<file path="config.mk">
export PLATFORM = ihp-sg13g2
export DESIGN_NAME = iob_tty
export DESIGN_NICKNAME = d
export VERILOG_FILES = /design/src/rtl/iob_pkg.sv /design/src/rtl/tty_serial_rx.sv /design/src/rtl/iob_tty.sv
export SDC_FILE = /design/constraint.sdc
export NUM_CORES = 1
export LEC_CHECK = 0
export BUFFER_PORTS_ARGS = -buffer_cell sg13g2_buf_2
export CORE_ASPECT_RATIO = 2
export CORE_UTILIZATION = 49
export CTS_CLUSTER_DIAMETER = 200
export CTS_CLUSTER_SIZE = 6
export DETAILED_ROUTE_END_ITERATION = 7
export PLACE_DENSITY = 0.86
export SETUP_SLACK_MARGIN = 0.05
export SYNTH_ARGS = -nofsm -noshare
export SYNTH_HDL_FRONTEND = slang
export SYNTH_SLANG_ARGS = --single-unit
export TNS_END_PERCENT = 30
</file>
<file path="constraint.sdc">
create_clock -name clk -period 1.42 [get_ports clk]
set_clock_uncertainty 0.1 [all_clocks]
set_input_delay 0 -clock clk [delete_from_list [all_inputs] [get_ports clk]]
set_output_delay 0 -clock clk [all_outputs]
set_load 0.03 [all_outputs]
</file>
<file path="src/rtl/iob_pkg.sv">
// Shared constants and types for KA10 I/O-bus devices: CONI/CONO bit positions
// (bus numbering, bit 35 is the LSB), the default TTY device code and serial FSM states.
package iob_pkg;

    localparam logic [6:0] TTY_DEV = 7'o24;

    // CONI status layout; PIA occupies PIA_LSB..35
    localparam int PIA_LSB  = 33;
    localparam int OUT_DONE = 32;
    localparam int OUT_BUSY = 31;
    localparam int IN_DONE  = 30;
    localparam int IN_BUSY  = 29;
    localparam int OVERRUN  = 28;

    localparam int CONO_CLR_OUT = 32;
    localparam int CONO_CLR_IN  = 31;
    localparam int CONO_SET_OUT = 28;
    localparam int CONO_SET_IN  = 27;

    localparam int CHAR_MSB = 28;
    localparam int CHAR_LSB = 35;

    typedef enum logic [1:0] {
        IDLE  = 2'd0,
        START = 2'd1,
        DATA  = 2'd2,
        STOP  = 2'd3
    } ser_state_e;

endpackage

</file>
<file path="src/rtl/tty_serial_rx.sv">
// TTY receiver: two-flop synchroniser, start-bit glitch rejection, mid-bit sampling
// and an LSB-first shift register. char_valid_o pulses at the stop-bit sample.
module tty_serial_rx
    import iob_pkg::*;
#(
    parameter int DIV = 8
) (
    input  logic       clk,
    input  logic       rst,
    input  logic       srst,
    input  logic       rx_i,
    output logic       busy_o,
    output logic       char_valid_o,
    output logic [7:0] data_o
);

    localparam int CW = $clog2(DIV);
    localparam logic [CW-1:0] HALF_LAST = CW'(DIV / 2 - 1);
    localparam logic [CW-1:0] BIT_LAST  = CW'(DIV - 1);

    ser_state_e    state_q;
    logic [CW-1:0] cnt_q;
    logic [2:0]    bit_q;
    logic [7:0]    shift_q;
    logic          busy_q;
    logic          meta_q;
    logic          sync_q;
    logic          prev_q;

    always_ff @(posedge clk or posedge rst) begin
        if (rst) begin
            meta_q  <= 1'b1;
            sync_q  <= 1'b1;
            prev_q  <= 1'b1;
            state_q <= IDLE;
            cnt_q   <= '0;
            bit_q   <= '0;
            shift_q <= '0;
            busy_q  <= 1'b0;
        end else if (srst) begin
            meta_q  <= 1'b1;
            sync_q  <= 1'b1;
            prev_q  <= 1'b1;
            state_q <= IDLE;
            cnt_q   <= '0;
            bit_q   <= '0;
            shift_q <= '0;
            busy_q  <= 1'b0;
        end else begin
            meta_q <= rx_i;
            sync_q <= meta_q;
            prev_q <= sync_q;
            unique case (state_q)
                IDLE: begin
                    if (prev_q && !sync_q) begin
                        state_q <= START;
                        cnt_q   <= '0;
                        busy_q  <= 1'b1;
                    end
                end
                START: begin
                    // Line back high at mid start bit means a glitch, not a character
                    if (cnt_q == HALF_LAST) begin
                        cnt_q <= '0;
                        bit_q <= '0;
                        if (sync_q) begin
                            state_q <= IDLE;
                            busy_q  <= 1'b0;
                        end else begin
                            state_q <= DATA;
                        end
                    end else begin
                        cnt_q <= cnt_q + 1'b1;
                    end
                end
                DATA: begin
                    if (cnt_q == BIT_LAST) begin
                        cnt_q   <= '0;
                        shift_q <= {sync_q, shift_q[7:1]};
                        bit_q   <= bit_q + 1'b1;
                        if (bit_q == 3'd7) state_q <= STOP;
                    end else begin
                        cnt_q <= cnt_q + 1'b1;
                    end
                end
                STOP: begin
                    if (cnt_q == BIT_LAST) begin
                        cnt_q   <= '0;
                        state_q <= IDLE;
                        busy_q  <= 1'b0;
                    end else begin
                        cnt_q <= cnt_q + 1'b1;
                    end
                end
                default: state_q <= IDLE;
            endcase
        end
    end

    assign busy_o       = busy_q;
    assign char_valid_o = (state_q == STOP) && (cnt_q == BIT_LAST);
    assign data_o       = shift_q;

endmodule

</file>
<file path="src/rtl/iob_tty.sv">
// Teletype console on the KA10 I/O bus: CONO/DATAO/CONI/DATAI decode, TX serialiser,
// flags and PI request. Define TTY_LOOPBACK_EN to feed the receiver from tty_tx.
module iob_tty
    import iob_pkg::*;
#(
    parameter logic [6:0] DEV = TTY_DEV,
    parameter int         DIV = 8
) (
    input  logic        clk,
    input  logic        reset,
    input  logic        iobus_iob_reset,
    input  logic [3:9]  iobus_ios,
    input  logic        iobus_datao_clear,
    input  logic        iobus_datao_set,
    input  logic        iobus_cono_clear,
    input  logic        iobus_cono_set,
    input  logic        iobus_iob_datai,
    input  logic        iobus_iob_coni,
    input  logic [0:35] iobus_iob_out,
    output logic [0:35] iobus_iob_in,
    output logic [1:7]  iobus_pi,
    input  logic        tty_rx,
    output logic        tty_tx
);

    localparam int TW = $clog2(2 * DIV);
    localparam logic [TW-1:0] TX_BIT_LAST  = TW'(DIV - 1);
    localparam logic [TW-1:0] TX_STOP_LAST = TW'(2 * DIV - 1);

    logic        sel;
    logic        cono_clr, cono_set, datao_clr, datao_set;
    logic        coni_rd, datai_rd, datai_fall;
    logic [2:0]  pia_q;
    logic        out_busy_q, out_done_q, in_done_q, overrun_q;
    logic [7:0]  tbuf_q, tbuf_d, rbuf_q;
    logic        datai_rd_q;
    ser_state_e  tx_state_q;
    logic [TW-1:0] tx_cnt_q;
    logic [2:0]  tx_bit_q;
    logic [7:0]  tx_shift_q;
    logic        tx_q, tx_pend_q;
    logic        tx_last, tx_restart, tx_finish;
    logic        rx_src, in_busy, rx_valid;
    logic [7:0]  rx_data;
    logic [0:35] coni_word, datai_word;

    assign sel        = (iobus_ios == DEV);
    assign cono_clr   = iobus_cono_clear  & sel;
    assign cono_set   = iobus_cono_set    & sel;
    assign datao_clr  = iobus_datao_clear & sel;
    assign datao_set  = iobus_datao_set   & sel;
    assign coni_rd    = iobus_iob_coni    & sel;
    assign datai_rd   = iobus_iob_datai   & sel;
    assign datai_fall = datai_rd_q & ~datai_rd;

    always_comb begin
        tbuf_d = tbuf_q;
        if (datao_clr) tbuf_d = '0;
        if (datao_set) tbuf_d = tbuf_d | iobus_iob_out[CHAR_MSB:CHAR_LSB];
    end

    // A DATAO seen during a character (or on its last cycle) chains the next one
    assign tx_last    = (tx_state_q == STOP) && (tx_cnt_q == TX_STOP_LAST);
    assign tx_restart = tx_last && (tx_pend_q || datao_set);
    assign tx_finish  = tx_last && !tx_restart;

    always_ff @(posedge clk or posedge reset) begin
        if (reset) begin
            tx_state_q <= IDLE;
            tx_cnt_q   <= '0;
            tx_bit_q   <= '0;
            tx_shift_q <= '0;
            tx_q       <= 1'b1;
            tx_pend_q  <= 1'b0;
        end else if (iobus_iob_reset) begin
            tx_state_q <= IDLE;
            tx_cnt_q   <= '0;
            tx_bit_q   <= '0;
            tx_shift_q <= '0;
            tx_q       <= 1'b1;
            tx_pend_q  <= 1'b0;
        end else begin
            if (tx_last)                                tx_pend_q <= 1'b0;
            else if (datao_set && tx_state_q != IDLE)   tx_pend_q <= 1'b1;
            unique case (tx_state_q)
                IDLE: begin
                    if (out_busy_q) begin
                        tx_state_q <= START;
                        tx_cnt_q   <= '0;
                        tx_shift_q <= tbuf_d;
                        tx_q       <= 1'b0;
                    end
                end
                START: begin
                    if (tx_cnt_q == TX_BIT_LAST) begin
                        tx_state_q <= DATA;
                        tx_cnt_q   <= '0;
                        tx_bit_q   <= '0;
                        tx_q       <= tx_shift_q[0];
                        tx_shift_q <= {1'b0, tx_shift_q[7:1]};
                    end else begin
                        tx_cnt_q <= tx_cnt_q + 1'b1;
                    end
                end
                DATA: begin
                    if (tx_cnt_q == TX_BIT_LAST) begin
                        tx_cnt_q <= '0;
                        tx_bit_q <= tx_bit_q + 1'b1;
                        if (tx_bit_q == 3'd7) begin
                            tx_state_q <= STOP;
                            tx_q       <= 1'b1;
                        end else begin
                            tx_q       <= tx_shift_q[0];
                            tx_shift_q <= {1'b0, tx_shift_q[7:1]};
                        end
                    end else begin
                        tx_cnt_q <= tx_cnt_q + 1'b1;
                    end
                end
                STOP: begin
                    if (tx_last) begin
                        tx_cnt_q <= '0;
                        if (tx_restart) begin
                            tx_state_q <= START;
                            tx_shift_q <= tbuf_d;
                            tx_q       <= 1'b0;
                        end else begin
                            tx_state_q <= IDLE;
                        end
                    end else begin
                        tx_cnt_q <= tx_cnt_q + 1'b1;
                    end
                end
                default: tx_state_q <= IDLE;
            endcase
        end
    end

    always_ff @(posedge clk or posedge reset) begin
        if (reset) begin
            pia_q      <= '0;
            out_busy_q <= 1'b0;
            out_done_q <= 1'b0;
            in_done_q  <= 1'b0;
            overrun_q  <= 1'b0;
            tbuf_q     <= '0;
            rbuf_q     <= '0;
            datai_rd_q <= 1'b0;
        end else if (iobus_iob_reset) begin
            pia_q      <= '0;
            out_busy_q <= 1'b0;
            out_done_q <= 1'b0;
            in_done_q  <= 1'b0;
            overrun_q  <= 1'b0;
            tbuf_q     <= '0;
            rbuf_q     <= '0;
            datai_rd_q <= 1'b0;
        end else begin
            tbuf_q     <= tbuf_d;
            datai_rd_q <= datai_rd;
            pia_q      <= (cono_clr ? 3'b000 : pia_q)
                        | (cono_set ? iobus_iob_out[PIA_LSB:35] : 3'b000);

            if (tx_finish) out_busy_q <= 1'b0;
            if (datao_set) out_busy_q <= 1'b1;

            // Later statements win: CONO set bits override the clears
            if (tx_finish)                               out_done_q <= 1'b1;
            if (datao_set)                               out_done_q <= 1'b0;
            if (cono_set && iobus_iob_out[CONO_CLR_OUT]) out_done_q <= 1'b0;
            if (cono_set && iobus_iob_out[CONO_SET_OUT]) out_done_q <= 1'b1;

            if (datai_fall)                              in_done_q <= 1'b0;
            if (rx_valid)                                in_done_q <= 1'b1;
            if (cono_set && iobus_iob_out[CONO_CLR_IN])  in_done_q <= 1'b0;
            if (cono_set && iobus_iob_out[CONO_SET_IN])  in_done_q <= 1'b1;

            if (rx_valid && in_done_q)                   overrun_q <= 1'b1;
            if (cono_set && iobus_iob_out[CONO_CLR_IN])  overrun_q <= 1'b0;

            if (rx_valid) rbuf_q <= rx_data;
        end
    end

`ifdef TTY_LOOPBACK_EN
    assign rx_src = tx_q;
`else
    assign rx_src = tty_rx;
`endif

    tty_serial_rx #(
        .DIV (DIV)
    ) u_rx (
        .clk          (clk),
        .rst          (reset),
        .srst         (iobus_iob_reset),
        .rx_i         (rx_src),
        .busy_o       (in_busy),
        .char_valid_o (rx_valid),
        .data_o       (rx_data)
    );

    always_comb begin
        coni_word                 = '0;
        coni_word[PIA_LSB:35]     = pia_q;
        coni_word[OUT_DONE]       = out_done_q;
        coni_word[OUT_BUSY]       = out_busy_q;
        coni_word[IN_DONE]        = in_done_q;
        coni_word[IN_BUSY]        = in_busy;
        coni_word[OVERRUN]        = overrun_q;
        datai_word                = '0;
        datai_word[CHAR_MSB:CHAR_LSB] = rbuf_q;
        iobus_iob_in = (coni_rd ? coni_word : '0) | (datai_rd ? datai_word : '0);
    end

    for (genvar gi = 1; gi <= 7; gi++) begin : g_pi
        assign iobus_pi[gi] = (out_done_q | in_done_q) && (pia_q == 3'(gi));
    end

    assign tty_tx = tx_q;

endmodule

</file>
==> flow_metrics.tcl, run 1 <==
set metrics [dict create \
    cts.sinks 63 \
    slowest_stage "nor2b_2" \
    rows 41 \
    syn_area_um2 6220 \
    yosysTopAreaCell "dfrbpq_1" \
    io_buffers 41 \
    fp.dieH_um 194 \
    ys_seq_area_frac 0.496 \
    p_leak_nw 335 \
    ys_types 32 \
    syn2layout_area_growth_pct 28.3 \
    vias 3462 \
    worstRegToRegCells 7 \
    drive_above_1_share 0.142 \
    crit_start "tx_cnt_q[2]" \
    synth_compound_area_frac 0.180 \
    dp_hpwl_um 9810 \
    rrSetupSlack_ps 130 \
    tightestPinTransition_ps 284 \
    antenna_found_initial 0 \
    clkLatencyLatePin_ps 290 \
    reg2reg_from "tx_cnt_q[2]" \
    tns_ps 0 \
    cp_cell_sequence "nand3_1, buf_4, nor2_1, o21ai_1, a21oi_2, nor2b_2, a21o_1" \
    synth-simple-area-share 0.232 \
    min_to "out_done_q" \
    wire_per_inst_um 26.1 \
    fin_crit_sh 0.910 \
    cts.clk_slew.worst_paths_ps 30 \
    initialDrtViolationCount 320 \
    final_nets 591 \
    powerDensity_nw_per_um2 655 \
    synth_seq_cells 63 \
    avgSynthCellArea_um2 14.7 \
    final_cell_mix "dfrbpq_1 (61), nand2_1 (51), buf_2 (47)" \
    overflow 0 \
    drt.antenna.violating_nets 0 \
    cts.path.max_buffers 2 \
    grt_max_degree 17 \
    critPathCaptureType "flip-flop" \
    fin_crit_ps 1290 \
    first_global_vias 3225 \
    htreeDepth 4 \
    cts_tree "built" \
    track_usage 0.0890 \
    hold_path_depth 5 \
    max_clock_freq_mhz 774 \
    ys.flop_type "dfrbpq_1" \
    cts_root_buffer "buf_8" \
    muxShareOfSynthArea 0.00583 \
    place_congestion 0.520 \
    whs_ps 27.4 \
    routed_wl_um 14000 \
    start_kind "flip-flop" \
    netlist_top_cells_area "dfrbpq_1 (50%), o21ai_1 (6.0%), nand2_1 (6.0%)" \
    die-area_um2 22300 \
    min_path_type "in2reg" \
    fin_total_pwr_w 0.00523 \
    drc 0 \
    postSynthCellCount 423 \
    worstSetupPathType "reg2reg" \
    required_ps 1490 \
    vias_per_cell 6.45 \
    crit_arrival_ps 1360 \
    relSlewSlack 0.887 \
    violations "max-fanout violations" \
    drv_fanout 1 \
    synth_comb_area_leader "simple AND/OR/NAND/NOR gates" \
    synth_top_area_frac 0.496 \
    nWellTaps 0 \
    dr.pass1.iters 4 \
    status "complete, but fails checks" \
    rsz0062_at_grt "no" \
    hold_violations 0 \
    initial_core_util 0.507 \
    slowest_delay_ps 200 \
    final_common_cell "dfrbpq_1" \
    cap_violations 0 \
    vdd_ir_drop_max_v 0.00391 \
    n_fill_cell 549 \
    grt_pass1_wl_um 21600 \
    reg2reg_to "tx_shift_q[0]" \
    setup_viol 0 \
    pin_count 97 \
    slew_violations 0 \
    ys_warn_count 1 \
    cp_max_fo 7 \
    diodes 0 \
    fp.coreArea_um2 12300 \
    die_w_um 115 \
    synthXorXnorAreaFrac 0.00467 \
    numCtsBuffers 17 \
    min_from "iobus_ios[6]" \
]
timing repair:
action                                 in CTS  in global routing
endpoints found under the hold margin      32                  0
setup buffers                               0                  5
pin swaps                                   0                  5
setup endpoints to repair                   2                 26
hold buffers                               23                  0
resized for setup                           1                  5
synth_stat cells, drive strengths merged (3+ instances only):
cell type   n
a21o       12
a21oi      32
a22oi      25
and2        9
and3        3
buf        49
dfrbpq     63
inv        23
nand2      51
nand2b      9
nand3      10
nor2       43
nor2b       9
nor3       18
nor4        8
o21ai      41
or2         5
registers in the layout, indices dropped and copies added, names as in the netlist, 2 cells and up:
| name | flops |
|---|---|
| tbuf_q | 8 |
| tx_state_q | 2 |
| u_rx.state_q | 2 |
| u_rx.bit_q | 3 |
| u_rx.cnt_q | 3 |
| tx_bit_q | 3 |
| pia_q | 3 |
| tx_shift_q | 8 |
| tx_cnt_q | 4 |
| rbuf_q | 8 |
| u_rx.data_o | 8 |
logic make-up (layout without fill, tap and decap cells):
logic type | after synthesis | in the layout
AOI/OAI and AO/OA | 112 | 112
buffers and inverters | 72 | 159
other | 1 | 28
and+or+nand+nor | 171 | 171
muxes | 2 | 2
DFF | 63 | 63
xor gates and xnor gates | 2 | 2
where the power goes:
| part | internal [W] | total [W] | switching, W |
|---|---|---|---|
| logic | 0.000138 | 0.000370 | 0.000232 |
| clock network | 0.00168 | 0.00231 | 0.000632 |
| registers | 0.00249 | 0.00254 | 0.0000563 |
stage by stage:
stage / instance area (um^2) / worst slack, ps / cells / util
floorplan: 6420 / 138 / 450 / -
global placement: 6780 / 76.5 / 491 / 0.552
detailed placement: 6780 / 49.0 / 491 / 0.552
CTS: 7910 / 37.9 / 532 / 0.645
global route: 7990 / 33.8 / 537 / 0.651
finish: 7990 / 128 / 537 / 0.651
layout make-up:
cell class,count,area [um^2],share of cell area
inverters,23,127,0.0159
tie cells,28,203,0.0254
clock inverters,1,5.44,0.000682
clock buffers,17,749,0.0938
multi-input cells,287,2650,0.331
repair buffers,118,1160,0.146
flip-flops and latches,63,3090,0.387
per-layer routing:
metal   up-vias  routed length, um  track usage  share of wire
Metal4        5               1000      0.00230          0.072
Metal3      193               4900        0.105           0.35
Metal1     1677                  -            -              -
Metal5        -                 40            0         0.0029
Metal2     1587               8090        0.266           0.58
how the worst max path moves through the flow:
stage	endpoint	slack (ps)	cells past startpoint
global route	tx_shift_q[6]	30	7
global placement	u_rx.data_o[0]	80	5
CTS	tx_shift_q[7]	40	6
finish	tx_shift_q[0]	130	7
floorplan	tx_shift_q[0]	140	6
detailed placement	tx_shift_q[7]	50	6
critical path: cells and delay by family (launching register included):
family                 cells  cell delay [ps]
AOI/OAI and AO/OA          3              380
buffers and inverters      1              110
DFF                        1              190
and+or+nand+nor            3              390
No activity file was read; power rests on OpenSTA's default activity.
==> inputs of run 2 (changes only) <==
- PLACE_DENSITY: 0.86 -> 0.77
- clock period: 1.42 -> 1 ns (I/O delays scaled with it)
==> run 2 against run 1 <==
Compared with the run above:
- the flow finishes with violations (max-fanout violations, negative setup slack)
- power grew 46%
- count of clock-buffer cells in the layout unchanged
- sequential share of layout area down 3.9 points
- clock power up 42%
- critical path depth is 1 higher
- final cell count up 15%
- wire length rose by 11%
- core utilization up 7.9 points
- cell area grew 12%
- combinational power increased by 94%
- via count is 9.8% higher
- flip-flop and latch count unchanged
- critical path type unchanged
==> flow_metrics.tcl, run 2 (synthesized netlist as in run 1, its figures left out) <==
set metrics [dict create \
    final_common_cell "buf_1" \
    cp_max_fo 8 \
    rows 41 \
    gr-usage-metal2 0.284 \
    fin_total_pwr_w 0.00761 \
    die-area_um2 22300 \
    initial_core_util 0.507 \
    fp.dieH_um 194 \
    cap_violations 0 \
    required_ps 1070 \
    final_cell_mix "buf_1 (90), buf_2 (75), dfrbpq_1 (48)" \
    slowest_delay_ps 250 \
    fin_cells 619 \
    metal4_usage 0.00608 \
    cp_common_cell "buf_4" \
    setup_viol 45 \
    pre_cts_ws_ps -248 \
    initialDrtViolationCount 350 \
    dr.pass1.iters 5 \
    vias_per_cell 6.14 \
    wl_metal2_um 9080 \
    io_buffers 41 \
    critPathCaptureType "flip-flop" \
    cp_cell_sequence "nand3_1, buf_4, nor2_2, a221oi_1, a21oi_2, buf_4, nor3_1, a21o_1" \
    start_kind "flip-flop" \
    min_path_type "in2reg" \
    fin_ws_ps -247 \
    place_congestion 0.502 \
    fin_crit_ps 1250 \
    fp.coreArea_um2 12300 \
    status "complete, but fails checks" \
    final_nets 673 \
    route.metal4.wl_um 1370 \
    top_usage_layer "Metal2" \
    drive_above_1_share 0.267 \
    slew_violations 0 \
    nWellTaps 0 \
    cp_num_buf_inv 2 \
    powerDensity_nw_per_um2 850 \
    wire_per_inst_um 25.2 \
    cts_root_buffer "buf_8" \
    antenna_found_initial 0 \
    crit_arrival_ps 1320 \
    relSlewSlack 0.903 \
    htreeDepth 4 \
    worstSetupPathType "reg2reg" \
    drt.antenna.violating_nets 0 \
    cp_top_family "compound AO/OA/AOI/OAI gates" \
    p_leak_nw 276 \
    overflow 0 \
    drc 0 \
    syn2layout_area_growth_pct 44.0 \
    die_w_um 115 \
    whs_ps 32.4 \
    cts_tree "built" \
    rsz0062_at_grt "yes" \
    routed_wl_um 15600 \
    pin_count 97 \
    grt_max_degree 17 \
    tns_ps -5150 \
    hold_violations 0 \
    first_global_vias 3447 \
    numCtsBuffers 17 \
    vdd_ir_drop_max_v 0.00635 \
    tightestPinTransition_ps 244 \
    drv_fanout 1 \
    metal3_usage 0.111 \
    grt_pass1_wl_um 22900 \
    cts.clk_slew.worst_paths_ps 30 \
    cts.sinks 63 \
    dp_hpwl_um 11000 \
    max_clock_freq_mhz 802 \
    slowest_stage "a221oi_1" \
    diodes 0 \
    dr_wl_metal3_um 5140 \
    violations "max-fanout violations, negative setup slack" \
    track_usage 0.0954 \
    dp_cells 563 \
    clkLatencyLatePin_ps 290 \
    fin_crit_sh 1.25 \
    vias 3803 \
    cts.path.max_buffers 2 \
]
==> run 2: cell count changes in the layout (fill, tap and decap cells not counted), sizes merged <==
cell,change
buf,+85
dlygate4sd3,-3
==> run 2: path summary, 6_finish.rpt <==
path                                  from             to  slack (ps)  cells past startpoint
max                            tx_cnt_q[0]  tx_shift_q[6]        -250                      8
min                        iobus_iob_reset  tx_shift_q[0]          30                      5
max reg2reg                    tx_cnt_q[0]  tx_shift_q[6]        -250                      8
min reg2reg                    u_rx.meta_q    u_rx.sync_q         160                      1
max in group asynchronous            reset         tty_tx         200                      5
min in group asynchronous            reset      tbuf_q[5]         260                      3
==> run 2: routing by layer <==
metal / up-vias / part of all wire
Metal1: 1838 / -
Metal2: 1729 / 0.58
Metal3: 236 / 0.33
Metal4: 0 / 0.088
Metal5: - / 0
==> run 2: layout make-up <==
class	count	area [um^2]
tie	28	203
clock buffer	17	749
inverter	23	127
sequential	63	3110
clock inverter	1	5.44
fill	545	3310
timing repair buffer	200	1940
multi-input combinational	287	2820
==> run 2: per-stage QoR <==
step / area (um^2) / util
finish: 8960 / 0.730
global route: 8960 / 0.730
CTS: 8770 / 0.714
detailed placement: 7440 / 0.606
global placement: 7440 / 0.606
floorplan: 6420 / -
==> run 2: tightest hold or removal path, delay by kind of cell <==
family,cells,cell delay (ps)
AND/OR/NAND/NOR,1,40
AO/OA/AOI/OAI,1,70
buffers and inverters,3,280
==> run 2: what timing repair did <==
item                       in CTS  in global routing
hold buffers                   20                  0
gates resized for setup        45                 33
hold endpoints to repair       35                  0
setup endpoints to repair      57                 62
setup buffers                  10                 12
pin swaps                      28                 26
==> run 2: report_power, final <==
part	switching (W)	internal, W
sequential	0.0000626	0.00355
combinational	0.000410	0.000307
clock	0.000897	0.00239
total	0.00137	0.00625
==> inputs of run 3 (changes only) <==
- HOLD_SLACK_MARGIN: unset -> 0.08
==> run 3 against run 2 <==
Compared with the run above:
- the run still ends with max-fanout violations, negative setup slack unresolved
- sequential power barely moved
- first-iteration DRC count down 9.1%
- clock power about the same
- cell area increased by 1.1%
- critical endpoint is now tx_shift_q[7]
- largest cell class unchanged
==> flow_metrics.tcl, run 3 (synthesized netlist as in run 1, its figures left out) <==
set metrics [dict create \
    status "complete, but fails checks" \
    violations "max-fanout violations, negative setup slack" \
    die-area_um2 22300 \
    crit_arrival_ps 1330 \
    cap_violations 0 \
    slew_violations 0 \
    drive_above_1_share 0.276 \
    tns_ps -5800 \
    reg2reg_to "tx_shift_q[7]" \
    nWellTaps 0 \
    syn2layout_area_growth_pct 45.6 \
    rrSetupSlack_ps -260 \
    worstRegToRegCells 8 \
    final_nets 677 \
    htreeDepth 4 \
    vdd_ir_drop_max_v 0.00432 \
    pre_cts_ws_ps -248 \
    min_to "out_busy_q" \
    n_fill_cell 518 \
    vias 3845 \
    overflow 0 \
    min_path_type "in2reg" \
    fin_crit_sh 1.26 \
    routed_wl_um 15700 \
    first_global_vias 3445 \
    dr.pass1.iters 5 \
    drc 0 \
    track_usage 0.0962 \
    final_common_cell "buf_1" \
    setup_viol 43 \
    cts_tree "built" \
    vias_per_cell 6.17 \
    p_leak_nw 277 \
    rows 41 \
    max_clock_freq_mhz 796 \
    relSlewSlack 0.901 \
    die_w_um 115 \
    place_congestion 0.502 \
    cp_max_fo 4 \
    grt_pass1_wl_um 23000 \
    whs_ps 59.0 \
    clkLatencyLatePin_ps 290 \
    final_cell_mix "buf_1 (88), buf_2 (75), dfrbpq_1 (48)" \
    start_kind "flip-flop" \
    min_from "iobus_ios[9]" \
    drv_fanout 1 \
    worstSetupPathType "reg2reg" \
    cts_root_buffer "buf_8" \
    initial_core_util 0.507 \
    hold_path_depth 6 \
    tightestPinTransition_ps 248 \
    wire_per_inst_um 25.1 \
    fin_total_pwr_w 0.00761 \
    hold_violations 0 \
    required_ps 1080 \
    dp_hpwl_um 11000 \
    fp.coreArea_um2 12300 \
    initialDrtViolationCount 318 \
    fp.dieH_um 194 \
    antenna_found_initial 0 \
    hold_buffers 24 \
    cts.clk_slew.worst_paths_ps 30 \
    reg2reg_from "tx_cnt_q[1]" \
    io_buffers 41 \
    numCtsBuffers 17 \
    diodes 0 \
    pin_count 97 \
    critPathCaptureType "flip-flop" \
    grt_max_degree 17 \
    cts.sinks 63 \
    rsz0062_at_grt "yes" \
    cts.path.max_buffers 2 \
    fin_crit_ps 1260 \
    powerDensity_nw_per_um2 840 \
    drt.antenna.violating_nets 0 \
    fin_ws_ps -257 \
]
==> run 3: cell count changes in the layout (fill, tap and decap cells not counted), sizes merged <==
cell,before,now
dlygate4sd3,20,23
dlygate4sd2,0,1
==> run 3: worst max-delay path, stage by stage, from the launching register on <==
cell and delay [ps]:
dfrbpq_1 180, nand3_1 80, buf_4 100, nor2_2 70
o21ai_1 120, buf_1 100, and2_1 80, nor4_1 190
a21o_1 110
==> run 3: power by group <==
group | switching (W) | total, W | internal (W)
logic | 0.000409 | 0.000720 | 0.000310
clock network | 0.000892 | 0.00328 | 0.00239
registers | 0.0000630 | 0.00361 | 0.00355
total | 0.00136 | 0.00761 | 0.00625
==> run 3: how the worst max path moves through the flow <==
stage	startpoint	to	slack, ps	cells after the start
floorplan	tx_cnt_q[0]	tx_shift_q[0]	-280	6
global placement	tx_cnt_q[2]	tx_shift_q[7]	-200	6
detailed placement	tx_cnt_q[2]	tx_shift_q[6]	-250	6
CTS	tx_cnt_q[0]	tx_shift_q[6]	-220	8
global route	tx_cnt_q[1]	tx_shift_q[3]	-350	8
finish	tx_cnt_q[1]	tx_shift_q[7]	-260	8
==> run 3: metal layers <==
layer   wire length (um)  vias to the layer above  GRT usage
Metal5                 3                        -          0
Metal4              1380                        3    0.00482
Metal3              5100                      245      0.110
Metal2              9170                     1747      0.290
Metal1                 -                     1850          -
==> run 3: area by class of cell <==
| class | instances | area [um^2] | area share |
|---|---|---|---|
| flip-flops and latches | 63 | 3110 | 0.344 |
| tie cells | 28 | 203 | 0.0224 |
| multi-input cells | 287 | 2840 | 0.314 |
| inverters | 23 | 127 | 0.0140 |
| clock inverters | 1 | 5.44 | 0.000601 |
| repair buffers | 204 | 2020 | 0.223 |
| clock buffers | 17 | 749 | 0.0827 |
==> run 3: timing repair <==
item / CTS / global route
endpoints found under the setup margin: 57 / 69
pin swaps: 28 / 37
gates resized for setup: 45 / 44
setup buffers: 10 / 12
endpoints found under the hold margin: 60 / 1
==> run 3: stage by stage <==
stage / area (um^2) / instances / utilization
global route: 9060 / 623 / 0.738
global placement: 7440 / 563 / 0.606
finish: 9060 / 623 / 0.738
detailed placement: 7440 / 563 / 0.606
floorplan: 6420 / 450 / -
CTS: 8830 / 615 / 0.720
